==> src/rtl/restador_pkg.sv <==
// rtl/restador_pkg.sv - shared seven-segment constants and sizing helper
// Purpose: active-low segment encodings (bit 6 = g .. bit 0 = a), blank/minus
//          patterns, all-off anode pattern, and the nibble-count helper.
// Ports:   none (package).
package restador_pkg;

   localparam logic [6:0] SEG_0     = 7'b1000000;
   localparam logic [6:0] SEG_1     = 7'b1111001;
   localparam logic [6:0] SEG_2     = 7'b0100100;
   localparam logic [6:0] SEG_3     = 7'b0110000;
   localparam logic [6:0] SEG_4     = 7'b0011001;
   localparam logic [6:0] SEG_5     = 7'b0010010;
   localparam logic [6:0] SEG_6     = 7'b0000010;
   localparam logic [6:0] SEG_7     = 7'b1111000;
   localparam logic [6:0] SEG_8     = 7'b0000000;
   localparam logic [6:0] SEG_9     = 7'b0010000;
   localparam logic [6:0] SEG_A     = 7'b0001000;
   localparam logic [6:0] SEG_B     = 7'b0000011;
   localparam logic [6:0] SEG_C     = 7'b1000110;
   localparam logic [6:0] SEG_D     = 7'b0100001;
   localparam logic [6:0] SEG_E     = 7'b0000110;
   localparam logic [6:0] SEG_F     = 7'b0001110;
   localparam logic [6:0] SEG_MINUS = 7'b0111111;
   localparam logic [6:0] SEG_BLANK = 7'b1111111;
   localparam logic [7:0] AN_OFF    = 8'hFF;

   // Number of hex digits needed to show a width-bit magnitude.
   function automatic int nib_count(input int width);
      return (width + 3) / 4;
   endfunction

endpackage

==> src/rtl/hex_to_seg7.sv <==
// rtl/hex_to_seg7.sv - combinational hex digit to active-low seven-segment decoder
// Purpose: maps a 4-bit value to its 0-F glyph.
// Ports:   hex - 4-bit value in
//          seg - 7-bit active-low segments out (seg[6]=g .. seg[0]=a)
module hex_to_seg7
   import restador_pkg::*;
(
   input  logic [3:0] hex,
   output logic [6:0] seg
);

   always_comb begin
      seg = SEG_BLANK;
      case (hex)
         4'h0: seg = SEG_0;
         4'h1: seg = SEG_1;
         4'h2: seg = SEG_2;
         4'h3: seg = SEG_3;
         4'h4: seg = SEG_4;
         4'h5: seg = SEG_5;
         4'h6: seg = SEG_6;
         4'h7: seg = SEG_7;
         4'h8: seg = SEG_8;
         4'h9: seg = SEG_9;
         4'hA: seg = SEG_A;
         4'hB: seg = SEG_B;
         4'hC: seg = SEG_C;
         4'hD: seg = SEG_D;
         4'hE: seg = SEG_E;
         default: seg = SEG_F;
      endcase
   end

endmodule

==> src/rtl/restador_disp_mux.sv <==
// rtl/restador_disp_mux.sv - |a-b| subtractor with multiplexed hex display scan
// Purpose: registers |a-b| and sign on load, scans the result across DIGITS
//          seven-segment digits (hex magnitude right, minus on the leftmost).
//          Optional leading-zero blanking: define RESTADOR_LZ_BLANK_EN.
// Ports:   clk       - clock, rising edge
//          rst_n     - asynchronous active-low reset
//          a, b      - WIDTH-bit unsigned minuend / subtrahend
//          load      - sample a and b at this edge
//          res_valid - one-cycle pulse after each load
//          seg       - registered active-low segments (seg[6]=g .. seg[0]=a)
//          dp        - decimal point, always off (high)
//          anodes    - registered active-low digit enables, bit 0 rightmost
module restador_disp_mux
   import restador_pkg::*;
#(
   parameter int WIDTH       = 8,
   parameter int DIGITS      = 4,
   parameter int REFRESH_DIV = 100000
) (
   input  logic             clk,
   input  logic             rst_n,
   input  logic [WIDTH-1:0] a,
   input  logic [WIDTH-1:0] b,
   input  logic             load,
   output logic             res_valid,
   output logic [6:0]       seg,
   output logic             dp,
   output logic [7:0]       anodes
);

   localparam int NIB = nib_count(WIDTH);
   localparam int MW  = NIB * 4;
   localparam int PW  = $clog2(REFRESH_DIV);
   localparam logic [PW-1:0] PRE_LAST = PW'(REFRESH_DIV - 1);
   localparam logic [2:0]    IDX_LAST = 3'(DIGITS - 1);

   logic [MW-1:0]    mag;
   logic             sign;
   logic [PW-1:0]    presc;
   logic [2:0]       idx;
   logic [WIDTH-1:0] diff;
   logic [3:0]       nib;
   logic             show_mag;
   logic [6:0]       hex_seg;
   logic [6:0]       seg_next;
   logic [7:0]       an_next;

   assign diff = (a < b) ? (b - a) : (a - b);
   assign dp   = 1'b1;

   // Pick the nibble for the current digit; digits beyond the magnitude
   // leave show_mag low and fall through to blank.
   always_comb begin
      nib      = 4'h0;
      show_mag = 1'b0;
      for (int i = 0; i < NIB; i++) begin
         if (idx == 3'(i)) begin
            nib      = mag[i*4 +: 4];
            show_mag = 1'b1;
         end
      end
`ifdef RESTADOR_LZ_BLANK_EN
      begin : lz_blank
         logic [2:0] msn;
         msn = 3'd0;
         for (int i = 0; i < NIB; i++) begin
            if (mag[i*4 +: 4] != 4'h0) msn = 3'(i);
         end
         // idx 0 can never exceed msn, so the units digit always shows.
         if (idx > msn) show_mag = 1'b0;
      end
`endif
   end

   hex_to_seg7 u_hex (
      .hex (nib),
      .seg (hex_seg)
   );

   always_comb begin
      seg_next = SEG_BLANK;
      if (idx == IDX_LAST)
         seg_next = sign ? SEG_MINUS : SEG_BLANK;
      else if (show_mag)
         seg_next = hex_seg;
      an_next      = AN_OFF;
      an_next[idx] = 1'b0;
   end

   // Outputs are built from the pre-edge index/mag/sign, so a load coinciding
   // with a terminal count still shows the old result for that slot.
   always_ff @(posedge clk or negedge rst_n) begin
      if (!rst_n) begin
         mag       <= '0;
         sign      <= 1'b0;
         res_valid <= 1'b0;
         presc     <= '0;
         idx       <= 3'd0;
         anodes    <= AN_OFF;
         seg       <= SEG_BLANK;
      end else begin
         res_valid <= load;
         if (load) begin
            mag  <= MW'(diff);
            sign <= (a < b);
         end
         anodes <= an_next;
         seg    <= seg_next;
         if (presc == PRE_LAST) begin
            presc <= '0;
            idx   <= (idx == IDX_LAST) ? 3'd0 : idx + 3'd1;
         end else begin
            presc <= presc + PW'(1);
         end
      end
   end

endmodule

==> config.mk <==
export PLATFORM = ihp-sg13g2
export DESIGN_NAME = restador_disp_mux
export DESIGN_NICKNAME = d
export VERILOG_FILES = /design/src/rtl/restador_pkg.sv /design/src/rtl/hex_to_seg7.sv /design/src/rtl/restador_disp_mux.sv
export SDC_FILE = /design/constraint.sdc
export NUM_CORES = 1
export LEC_CHECK = 0
export BUFFER_PORTS_ARGS = -buffer_cell sg13g2_buf_2
export CAP_MARGIN = 0
export CORE_UTILIZATION = 47
export DETAILED_ROUTE_END_ITERATION = 8
export PLACE_DENSITY_LB_ADDON = 0.1
export SLEW_MARGIN = 30
export SYNTH_ARGS = -nofsm -noshare
export SYNTH_HDL_FRONTEND = slang
export SYNTH_HIERARCHICAL = 1
export SYNTH_SLANG_ARGS = --single-unit
==> constraint.sdc <==
create_clock -name clk -period 1.8 [get_ports clk]
set_input_delay 0.18 -clock clk [delete_from_list [all_inputs] [get_ports clk]]
set_output_delay 0.18 -clock clk [all_outputs]
set_load 0.02 [all_outputs]
# --- After elaboration in Yosys (flattened, before gate mapping) ---
# Memories as Yosys holds them, arrays and structs flattened.
# Index checks and enable logic that the tools add are counted.
word_totals:
  output_inout_bits: 17
  wordCells: 33
  ff_bits: 45
  romBits: 112
  memories: 1
op_classes:
  muxes: 12
  addsub: 4
  eq_ne: 3
  magnitude_cmp: 3
  reduce_logical: 2
  n_bitwise: 1
memory_table:
  columns: ["name", "depth", "width", "read_ports", "rd_ports_with_merged_regs", "write_ports", "line_no", "rtl"]
  rows:
  - ["(name not given)", 16, 7, 1, 0, 0, "hex_to_seg7.sv:14", "case (hex)"]
op_table:
  columns: ["op", "count"]
  rows:
  - ["7-bit two-way mux", 3]
  - ["17-bit by 1-bit adder with 17-bit output (second input constant)", 1]
  - ["17-bit == test (second input constant)", 1]
  - ["17-bit two-way mux", 1]
  - ["8-bit subtractor", 2]
  - ["8-bit less-than comparator", 1]
  - ["4-bit two-way mux", 2]
  - ["8-bit two-way mux", 1]
  - ["8-bit NOT", 1]
  - ["3-bit by 4-bit less-than comparator with 1-bit output (second input constant)", 1]
  - ["3-bit by 1-bit adder with 3-bit output (second input constant)", 1]
  - ["1-bit demux with 3-bit select", 1]
  - ["3-bit by 1-bit == test with 1-bit output (second input constant)", 1]
  - ["3-bit by 2-bit == test with 1-bit output (second input constant)", 1]
  - ["3-bit by 1-bit greater-or-equal comparator with 1-bit output (second input constant)", 1]
  - ["3-bit zero test", 1]
  - ["1-bit two-way mux", 3]
  - ["3-bit two-way mux", 1]
  - ["1-bit logical AND", 1]

# --- Depth between registers and ports, before layout ---
# Gate-level depths: netlist of the first run.
# An unclocked memory read counts as a cell.
depth:
  word_depth: 6
  ltp_mapped: 10

# --- Hierarchy ---
# Netlist of the first run, hierarchy kept.
by_module_without_submodules:
  columns: ["mod", "instances", "seq_area_each_um2", "cells_per_inst", "area_each_um2"]
  rows:
  - ["restador_disp_mux", 1, 2204.5, 288, 4477.9]
  - ["hex_to_seg7", 1, 0.0, 38, 448.1]

# --- Least setup slack after synthesis of the first run ---
# OpenSTA, ideal clock, no wires.
synth_timing:
  path_kind: "reg2reg"
  startpoint: "register presc[1]"
  endpoint: "register presc[16]"
  slack_ns: 0.381
  required_ns: 1.678
  t_arrival_ns: 1.297
  setup_time_ns: 0.122
  stages_incl_launch_ff: 9
  path_buffers: 0
  cell_sequence: "dfrbpq_1 and4_1 and2_2 and4_1 and2_2 and4_2 nand4_1 xor2_1 nor2_1"
synth_via:
  elab_chain_len: 2
synth_rtl:
  columns: ["item", "line_no", "rtl"]
  rows:
  - ["start, declared", "restador_disp_mux.sv:39", "logic [PW-1:0] presc;"]
  - ["start signal, assigned", "restador_disp_mux.sv:113", "presc <= presc + PW'(1);"]
  - ["17-bit by 1-bit adder with 17-bit output or 17-bit == test (tied branches)", "restador_disp_mux.sv:113, restador_disp_mux.sv:109", null]
  - ["17-bit two-way mux (*)", "restador_disp_mux.sv:109", "if (presc == PRE_LAST) begin"]
# Mark *: on every way between the ends. The rest lies on a longest branch, timed or not.
# A chain may end at the register's enable or synchronous reset.

# --- Worst setup path after layout of the first run ---
layout_timing:
  startpoint: "register presc[0]"
  endpoint: "register presc[16]"
# The elaborated chain is that of the path after synthesis.

==> results.cfg, run 1 <==
[outcome]
status = finished clean

[timing]
rsz0062_at_grt = false
fin_crit_sh_pct = 86.4
setup_viol = 0
slew_viol_final = 0
fin_ws_ns = 0.244
final.setup_skew_ns = 0.00455
fmax_mhz = 643
hold_viol_final = 0
layout_min_cycle_time_ns = 1.56
whs_ns = 0.0676
tns_ns = 0
tightest_slew_ns = 0.308
fanout_violations = 0
slew_headroom_pct = 87.7

[finish]
num_antenna_cells = 0
nFillCells = 604
drive_above_1_share_pct = 13.6
fin_nets = 399
design_area_um2 = 5350
final_util_pct = 53.5
area_growth_syn_to_layout_pct = 8.62

[logic_synthesis]
synth_common_cells = dfrbpq_1, nand2_1, nor2_1, inv_1, a21oi_1
synth_most_common_cell = dfrbpq_1
netlist.area_leader.share_pct = 44.8
synthFlopType = dfrbpq_1
synth_cell_type_count = 35
synth_cells = 326
netlist_area_um2 = 4930
syn-num-nets = 345
postSynthAreaPerCell_um2 = 15.1
yosysTopAreaCell = dfrbpq_1
ys_seq_area_share_pct = 44.8
yosys-top-cells-area = dfrbpq_1, nand2_1, xnor2_1
yosys_warnings = 4
yosys_register_bits = 45

[die]
die_x_um = 137
row_count = 26
fp.dieH_um = 137
io_pins = 36
design.core.area_um2 = 10000
die_area_um2 = 18900
start_util_pct = 49.3
tap_cells = 0

[route]
metal2Wirelength_um = 4130
dr_wl_metal4_um = 84
via_count = 2179
drt_wl_total_um = 7460
first_pass_iters = 4
drt_iter0_drc = 160
post_drt_wl_per_cell_um = 19.6
wl_metal3_um = 3250
postRouteAntennaNets = 0
avgViaCountPerCell = 5.72
top_layer = Metal5
drc = 0

[global_route]
grt_pass1_wl_um = 12500
grt_usage_pct = 5.64
grt_overflow = 0
grt_max_degree = 9
grt_pass1_vias = 2295
grt_antenna_before_repair = 0

[worst_setup_path]
cpPeakStageDelay_ns = 0.23
crit_fanout = 5
path_class = reg2reg
crit_required_ns = 1.91
arrival_ns = 1.67
cp_slowest_cell = dfrbpq_1
crit_chain = and4_1 -> and2_2 -> and4_1 -> and2_2 -> and4_2 -> nand4_1 -> xor2_1 -> nor2_1
crit_path_start_kind = register
crit_path_end_kind = register

[pwr]
power.switching_w = 0.000451
swShare_pct = 20.2
power_density_nw_per_um2 = 418
p_int_w = 0.00178
pwr-share-comb_pct = 17.2
p_leak_nw = 308
vdd_drop_max_uv = 3070
seqPwrFrac_pct = 64.9
p_clk_share_pct = 17.9

[cts]
htreeDepth = 3
cts_buffer_depth = 2
path_clk_slew_ns = 0.04
cts_tree = built
hold_buffers = 0
clockRootBuffer = buf_4
cts_setup_buffers = 0
cts_resized = 0
clk-insertion-delay-late_ns = 0.23
cts-buffers-inserted = 9
numClockSinks = 45

[placement]
pre_cts_slack_ns = 0.156
dp_hpwl_um = 5890
place_area_um2 = 5200
place.port_buffers = 34
place_congestion = 0.483

[job]
drv_cap = 0

[worst_hold_path]
hold_class = in2reg
==> state kept, by name (all words and copies together) (netlist names) <==
| register | count |
|---|---|
| sign | 1 |
| res_valid | 1 |
| idx | 3 |
| presc | 17 |
| seg | 7 |
| mag | 8 |
| anodes | 8 |
==> layer usage <==
layer   track usage (%)  vias up
Metal4                0        2
Metal5                0        -
Metal1                -     1230
Metal2             14.2      918
Metal3             8.96       29
==> worst max-delay path: cells and delay by family, from the launching register on <==
kind	cells	cell delay (ns)
xor gates and xnor gates	1	0.13
DFF	1	0.23
and+or+nand+nor	7	1.07
==> cell families (layout without fill, tap and decap cells) <==
family,count (synthesis),in the layout,synth area share [%]
buf+inv,42,97,7.29
other cells,1,1,0.147
simple gates,148,148,26.3
compound gates,58,58,11.8
xor+xnor,29,29,8.55
mux,3,3,1.10
flops,45,45,44.8
==> placed cells by master, fill, tap and decap left out <==
cell type,Yosys,layout
a21o_1,2,2
a21oi_1,24,24
a221oi_1,8,8
a22oi_1,3,3
and2_1,5,5
and2_2,2,2
and3_1,2,2
and4_1,4,4
and4_2,1,1
buf_1,6,21
buf_2,1,34
buf_4,1,9
dfrbpq_1,45,45
inv_1,29,32
inv_8,1,1
mux2_1,3,3
nand2_1,43,43
nand2b_1,10,10
nand3_1,15,15
nand3b_1,2,2
nand4_1,4,4
nor2_1,31,31
nor2b_1,10,10
nor2b_2,3,3
nor3_1,8,8
nor3_2,1,1
nor4_1,2,2
nor4_2,1,1
o21ai_1,21,21
or2_1,4,4
tiehi,1,1
xnor2_1,18,18
xor2_1,11,11
==> metrics by stage <==
step                total power [W]  std cells
detailed placement          0.00186        369
floorplan                   0.00177        326
CTS                         0.00225        381
global route                0.00234        381
finish                      0.00223        381
global placement            0.00185        369
==> final timing paths <==
kind                          start         to  slack, ns  cells after the start
hold / removal                 load  res_valid       0.07                      1
hold reg to reg              idx[2]  anodes[2]       0.28                      1
min in group asynchronous     rst_n     mag[6]       0.14                      1
setup reg to reg           presc[0]  presc[16]       0.24                      8
max in group asynchronous     rst_n     mag[0]       1.14                      3
setup / recovery           presc[0]  presc[16]       0.24                      8
==> area by class of cell <==
type / instances / area (um^2) / area share, %
clock buffer: 9 / 131 / 2.44
tie: 1 / 7.26 / 0.136
inverter: 30 / 176 / 3.29
sequential: 45 / 2200 / 41.2
multi-input combinational: 238 / 2360 / 44.0
timing repair buffer: 55 / 461 / 8.61
clock inverter: 3 / 16.3 / 0.305
==> power by group through the flow <==
stage | registers (W) | clock network [W] | logic [W]
final | 0.00145 | 0.000399 | 0.000384
after CTS | 0.00145 | 0.000409 | 0.000389
after floorplan | 0.00146 | 0 | 0.000307
after global placement | 0.00147 | 0 | 0.000383
after detailed placement | 0.00147 | 0 | 0.000388
after global routing | 0.00146 | 0.000447 | 0.000432
(Power assumes the default switching activity.)
==> inputs of run 2 (changes only) <==
--- a/config.mk
+++ b/config.mk
@@ -13,5 +13,4 @@
 export SLEW_MARGIN = 30
 export SYNTH_ARGS = -nofsm -noshare
 export SYNTH_HDL_FRONTEND = slang
-export SYNTH_HIERARCHICAL = 1
 export SYNTH_SLANG_ARGS = --single-unit
==> run 2 against run 1 <==
Register-to-register slack better by 0.07 ns. Hold slack better by 0.0074 ns. Synthesized area down 6.1%. Routed wire length down 8.6%. Sequential cell count unchanged. Critical path type unchanged. Critical endpoint is now seg[3].
==> results.cfg, run 2 <==
[logic_synthesis]
ys_seq_area_share_pct = 47.7
yosys-top-cells-area = dfrbpq_1, nor2_1, xnor2_1
synth_cell_type_count = 29
yosys_register_bits = 45
synth_most_common_cell = dfrbpq_1
syn-num-nets = 316
netlist_area_um2 = 4620
netlist.area_leader.share_pct = 47.7
synthFlopType = dfrbpq_1
synth_common_cells = dfrbpq_1, inv_1, nor2_1, nand2_1, o21ai_1
synth_cells = 297
yosysTopAreaCell = dfrbpq_1
yosys_warnings = 1
postSynthAreaPerCell_um2 = 15.6

[route]
drt_iter0_drc = 102
first_pass_iters = 4
postRouteAntennaNets = 0
drc = 0
via_count = 2050
drt_wl_total_um = 6820
post_drt_wl_per_cell_um = 19.4
avgViaCountPerCell = 5.84

[worst_setup_path]
ff2ff_setup_slack_ns = 0.31
crit_required_ns = 1.88
cp_slowest_cell = a21oi_1
crit_fanout = 8
arrival_ns = 1.57
startpoint = idx[2]
path_class = reg2reg
crit_chain = inv_1 -> nand2_1 -> a21oi_1 -> buf_1 -> nor2_1 -> a21o_1 -> a221oi_1
cpPeakStageDelay_ns = 0.34
crit_path_start_kind = register
r2r_cells = 7
r2r_start = idx[2]
timing.rr.end = seg[3]
crit_path_end_kind = register

[die]
io_pins = 36
row_count = 25
tap_cells = 0
fp.dieH_um = 134
die_x_um = 134
design.core.area_um2 = 9340
die_area_um2 = 18000
start_util_pct = 49.5

[worst_hold_path]
min_path_cells = 1
hold_end = res_valid
worstHoldStart = load
hold_class = in2reg

[finish]
largestRegisters = presc x17, anodes x8, mag x8
fin_nets = 369
num_antenna_cells = 0
nFillCells = 525
largest_reg_flops = 17
final_common_cell = dfrbpq_1
area_growth_syn_to_layout_pct = 10.4
regMostFlops = presc
final_cell_mix = dfrbpq_1, inv_1, buf_2, nor2_1, nand2_1
drive_above_1_share_pct = 13.1

[timing]
rsz0062_at_grt = false
final.setup_skew_ns = 0.00555
layout_min_cycle_time_ns = 1.49
slew_viol_final = 0
fin_crit_sh_pct = 82.6
tightest_slew_ns = 0.331
setup_viol = 0
hold_viol_final = 0
slew_headroom_pct = 86.8
fin_ws_ns = 0.313
fmax_mhz = 673
tns_ns = 0
fanout_violations = 0

[pwr]
vdd_drop_max_uv = 5640
power_density_nw_per_um2 = 426
p_leak_nw = 289

[global_route]
grt_pass1_vias = 2083
grt_pass1_wl_um = 11400
grt_antenna_before_repair = 0
grt_max_degree = 9
grt_usage_pct = 5.52
grt_overflow = 0

[placement]
dp_hpwl_um = 5360
place_congestion = 0.492
pre_cts_slack_ns = 0.114
place.port_buffers = 34

[cts]
clk-insertion-delay-late_ns = 0.23
clockRootBuffer = buf_4
cts_tree = built
cts_setup_buffers = 0
path_clk_slew_ns = 0.04
cts_buffer_depth = 2
numClockSinks = 45
cts-buffers-inserted = 9
cts_resized = 0
hold_buffers = 0
htreeDepth = 3

[outcome]
status = finished clean

[job]
drv_cap = 0
[run 2: changes by cell type in the layout (fill, tap and decap cells not counted), moves of 4 or more]
cell / change
buf_1: -6
nand3_1: -6
a21o_1: +5
inv_1: +4
and4_1: -4
nand2_1: -16
and3_1: +4
[run 2: where the power goes]
part           switching, W  internal, W
Clock              0.000209     0.000188
Combinational      0.000192     0.000142
Sequential        0.0000188      0.00143
[run 2: how the worst max path moves through the flow]
| stage | end | slack [ns] |
|---|---|---|
| 2_1_floorplan | mag[4] | 0.39 |
| 3_3_place_gp | mag[4] | 0.14 |
| 3_5_place_dp | mag[4] | 0.11 |
| 4_1_cts | presc[16] | 0.34 |
| 5_1_grt | seg[3] | 0.17 |
| 6_report | seg[3] | 0.31 |
[run 2: cell type report]
class / instances / area [um^2] / area share (%)
clock buffers: 9 / 131 / 2.56
clock inverters: 3 / 16.3 / 0.320
inverters: 33 / 180 / 3.52
repair buffers: 49 / 417 / 8.17
flip-flops and latches: 45 / 2200 / 43.2
multi-input cells: 211 / 2150 / 42.1
tie cells: 1 / 7.26 / 0.142
[run 2: critical path, delay by kind of cell (launching register included)]
family                 cells  cell delay [ns]
buffers and inverters      2             0.26
DFF                        1             0.21
and+or+nand+nor            2             0.26
AOI/OAI and AO/OA          3             0.61
[run 2: kinds of logic after synthesis]
logic type	share of synthesized area, %
and+or+nand+nor	21.4
AOI/OAI and AO/OA	13.9
DFF	47.7
buffers and inverters	5.65
xor gates and xnor gates	8.47
muxes	2.79
other	0.157
[run 2: metal layers]
layer	global-route usage (%)	up-vias	routed length (um)
Metal1	-	1137	-
Metal2	13.7	898	3620
Metal3	8.92	15	3130
Metal4	0	0	61
Metal5	0	-	0
[run 2: through the flow]
| stage | area [um^2] | total power [W] | util, % | cells | hold slack, ns |
|---|---|---|---|---|---|
| 6_report | 5110 | 0.00218 | 54.7 | 351 | 0.0750 |
| 5_1_grt | 5110 | 0.00227 | 54.7 | 351 | 0.0517 |
| 2_1_floorplan | 4620 | 0.00169 | - | 297 | 0.212 |
| 3_5_place_dp | 4960 | 0.00180 | 53.1 | 339 | 0.273 |
| 3_3_place_gp | 4960 | 0.00179 | 53.1 | 339 | 0.271 |
| 4_1_cts | 5110 | 0.00219 | 54.7 | 351 | 0.0679 |
==> inputs of run 3 (changes only) <==
--- a/config.mk
+++ b/config.mk
@@ -5,6 +5,7 @@
 export SDC_FILE = /design/constraint.sdc
 export NUM_CORES = 1
 export LEC_CHECK = 0
+export ABC_AREA = 1
 export BUFFER_PORTS_ARGS = -buffer_cell sg13g2_buf_2
 export CAP_MARGIN = 0
 export CORE_UTILIZATION = 47
==> constraint.sdc (replaced) <==
create_clock -name clk -period 1.5 [get_ports clk]
set_input_delay 0.15 -clock clk [delete_from_list [all_inputs] [get_ports clk]]
set_output_delay 0.15 -clock clk [all_outputs]
set_load 0.02 [all_outputs]
==> run 3 against run 2 <==
The flow now finishes with violations (setup timing). Global-route usage shrank 0.053 points. Register-to-register slack got worse by 0.40 ns. Largest power group unchanged. Synthesized cell count up 1.3%.
==> results.cfg, run 3 <==
[outcome]
status = complete, but fails checks
violations = setup timing

[worst_setup_path]
ff2ff_setup_slack_ns = -0.08
cp_common_cell = buf_1
cpPeakStageDelay_ns = 0.20
crit_path_end_kind = register
path_class = reg2reg
arrival_ns = 1.68
crit_required_ns = 1.60
cp_slowest_cell = dfrbpq_2
crit_path_start_kind = register
crit_chain = nand2_2 -> nor2b_2 -> buf_1 -> buf_1 -> buf_1 -> buf_1 -> buf_1 -> buf_1 -> buf_1 -> buf_1 -> buf_1 -> buf_1 -> buf_1 -> buf_1 -> buf_1 -> xor2_1
crit_fanout = 3

[finish]
final_util_pct = 60.5
largestRegisters = presc x17, anodes x8, mag x8
final_cell_mix = inv_1, buf_1, nand2_1, dfrbpq_1, buf_2
fin_cells = 409
final_common_cell = inv_1
drive_above_1_share_pct = 15.2
area_growth_syn_to_layout_pct = 21.5
largest_reg_flops = 17
regMostFlops = presc
num_antenna_cells = 0
fin_nets = 427

[die]
tap_cells = 0
design.core.area_um2 = 8670
fp.dieH_um = 131
row_count = 24
start_util_pct = 49.8
die_x_um = 131
io_pins = 36
die_area_um2 = 17100

[logic_synthesis]
yosys-top-cells-area = dfrbpq_1, inv_1, nand2_1
synth_cells = 301
synthFlopType = dfrbpq_1
yosys_warnings = 1
yosysTopAreaCell = dfrbpq_1
yosys_register_bits = 45
synth_common_cells = inv_1, dfrbpq_1, nand2_1, nor2_1, nor3_1
netlist_area_um2 = 4320
synth_most_common_cell = inv_1
ys_seq_area_share_pct = 51.1
netlist.area_leader.share_pct = 51.1
postSynthAreaPerCell_um2 = 14.3
synth_cell_type_count = 26
syn-num-nets = 320

[cts]
clockRootBuffer = buf_4
numClockSinks = 45
cts-buffers-inserted = 9
cts_buffer_depth = 2
hold_buffers = 0
clk-insertion-delay-late_ns = 0.22
path_clk_slew_ns = 0.04
cts_tree = built
htreeDepth = 3

[placement]
dp_hpwl_um = 5200
place.port_buffers = 34
place_congestion = 0.474
placed_cells = 355
pre_cts_slack_ns = 0.00412

[pwr]
p_clk_share_pct = 18.4
p_leak_nw = 234
power.switching_w = 0.000479
pwr-share-comb_pct = 13.8
swShare_pct = 18.7
power_density_nw_per_um2 = 488
vdd_drop_max_uv = 4090
seqPwrFrac_pct = 67.8
p_int_w = 0.00208

[timing]
setup_viol = 3
hold_viol_final = 0
fin_crit_sh_pct = 105
rsz0062_at_grt = true
final.setup_skew_ns = 0.00531
slew_headroom_pct = 90.5
tightest_slew_ns = 0.238
fmax_mhz = 632
layout_min_cycle_time_ns = 1.58
slew_viol_final = 0
fin_ws_ns = -0.0822
fanout_violations = 0

[global_route]
grt_usage_pct = 5.46
grt_max_degree = 9
grt_overflow = 0
grt_pass1_wl_um = 10800
grt_pass1_vias = 1986
grt_antenna_before_repair = 0

[route]
post_drt_wl_per_cell_um = 18.0
drt_iter0_drc = 154
via_count = 2112
drt_wl_total_um = 7370
first_pass_iters = 4
postRouteAntennaNets = 0
drc = 0
avgViaCountPerCell = 5.16

[job]
drv_cap = 0

[worst_hold_path]
hold_class = in2reg
==> run 3: final cells by class <==
| type | count | area (um^2) |
|---|---|---|
| fillers | 496 | 3420 |
| flip-flops and latches | 45 | 2210 |
| multi-input cells | 190 | 1760 |
| repair buffers | 99 | 784 |
| inverters | 62 | 337 |
| clock buffers | 9 | 131 |
| clock inverters | 3 | 16.3 |
| tie cells | 1 | 7.26 |
==> run 3: what timing repair did <==
action | 4_1_cts | 5_1_grt
setup buffers | 1 | 41
gates resized for setup | 1 | 5
pin swaps | 2 | 6
endpoints found under the setup margin | 1 | 5
gates cloned | 0 | 0
==> run 3: logic make-up after synthesis <==
| group | Yosys count | synth area share, % |
|---|---|---|
| AO/OA/AOI/OAI | 40 | 8.87 |
| XOR/XNOR | 17 | 5.72 |
| AND/OR/NAND/NOR | 133 | 25.8 |
| buffers and inverters | 65 | 8.37 |
| flip-flops | 45 | 51.1 |
| other | 1 | 0.168 |
==> run 3: worst max-delay path, delay by kind of cell (launching register included) <==
family / cells / cell delay [ns]
DFF: 1 / 0.20
xor gates and xnor gates: 1 / 0.10
and+or+nand+nor: 2 / 0.15
buffers and inverters: 13 / 0.99
==> run 3: path summary, 6_finish.rpt <==
path,start,end,cells after the start
max,presc[0],presc[3],16
min,load,mag[7],2
max reg2reg,presc[0],presc[3],16
min reg2reg,presc[8],presc[8],1
max in group asynchronous,rst_n,mag[5],3
min in group asynchronous,rst_n,anodes[5],1
==> run 3: power groups by stage <==
stage / Combinational (W) / Clock [W] / Sequential [W]
3_5_place_dp: 0.000356 / 0 / 0.00176
6_report: 0.000353 / 0.000471 / 0.00174
3_3_place_gp: 0.000353 / 0 / 0.00175
4_1_cts: 0.000359 / 0.000491 / 0.00174
2_1_floorplan: 0.000225 / 0 / 0.00175
5_1_grt: 0.000400 / 0.000543 / 0.00174
==> run 3: routing by layer <==
metal / wire length, um / vias to the layer above / track usage (%)
Metal1: - / 1193 / -
Metal2: 4180 / 868 / 14.3
Metal3: 2790 / 51 / 8.32
Metal4: 399 / 0 / 0
Metal5: 0 / - / 0
==> run 3: per-stage QoR <==
| stage | TNS (ns) | area (um^2) | total power (W) | hold WS [ns] |
|---|---|---|---|---|
| detailed placement | 0 | 4770 | 0.00211 | 0.273 |
| CTS | 0 | 4930 | 0.00259 | 0.0894 |
| floorplan | 0 | 4320 | 0.00197 | 0.182 |
| global route | -0.919 | 5240 | 0.00268 | 0.0907 |
| global placement | 0 | 4770 | 0.00211 | 0.269 |
| finish | -0.151 | 5240 | 0.00256 | 0.102 |
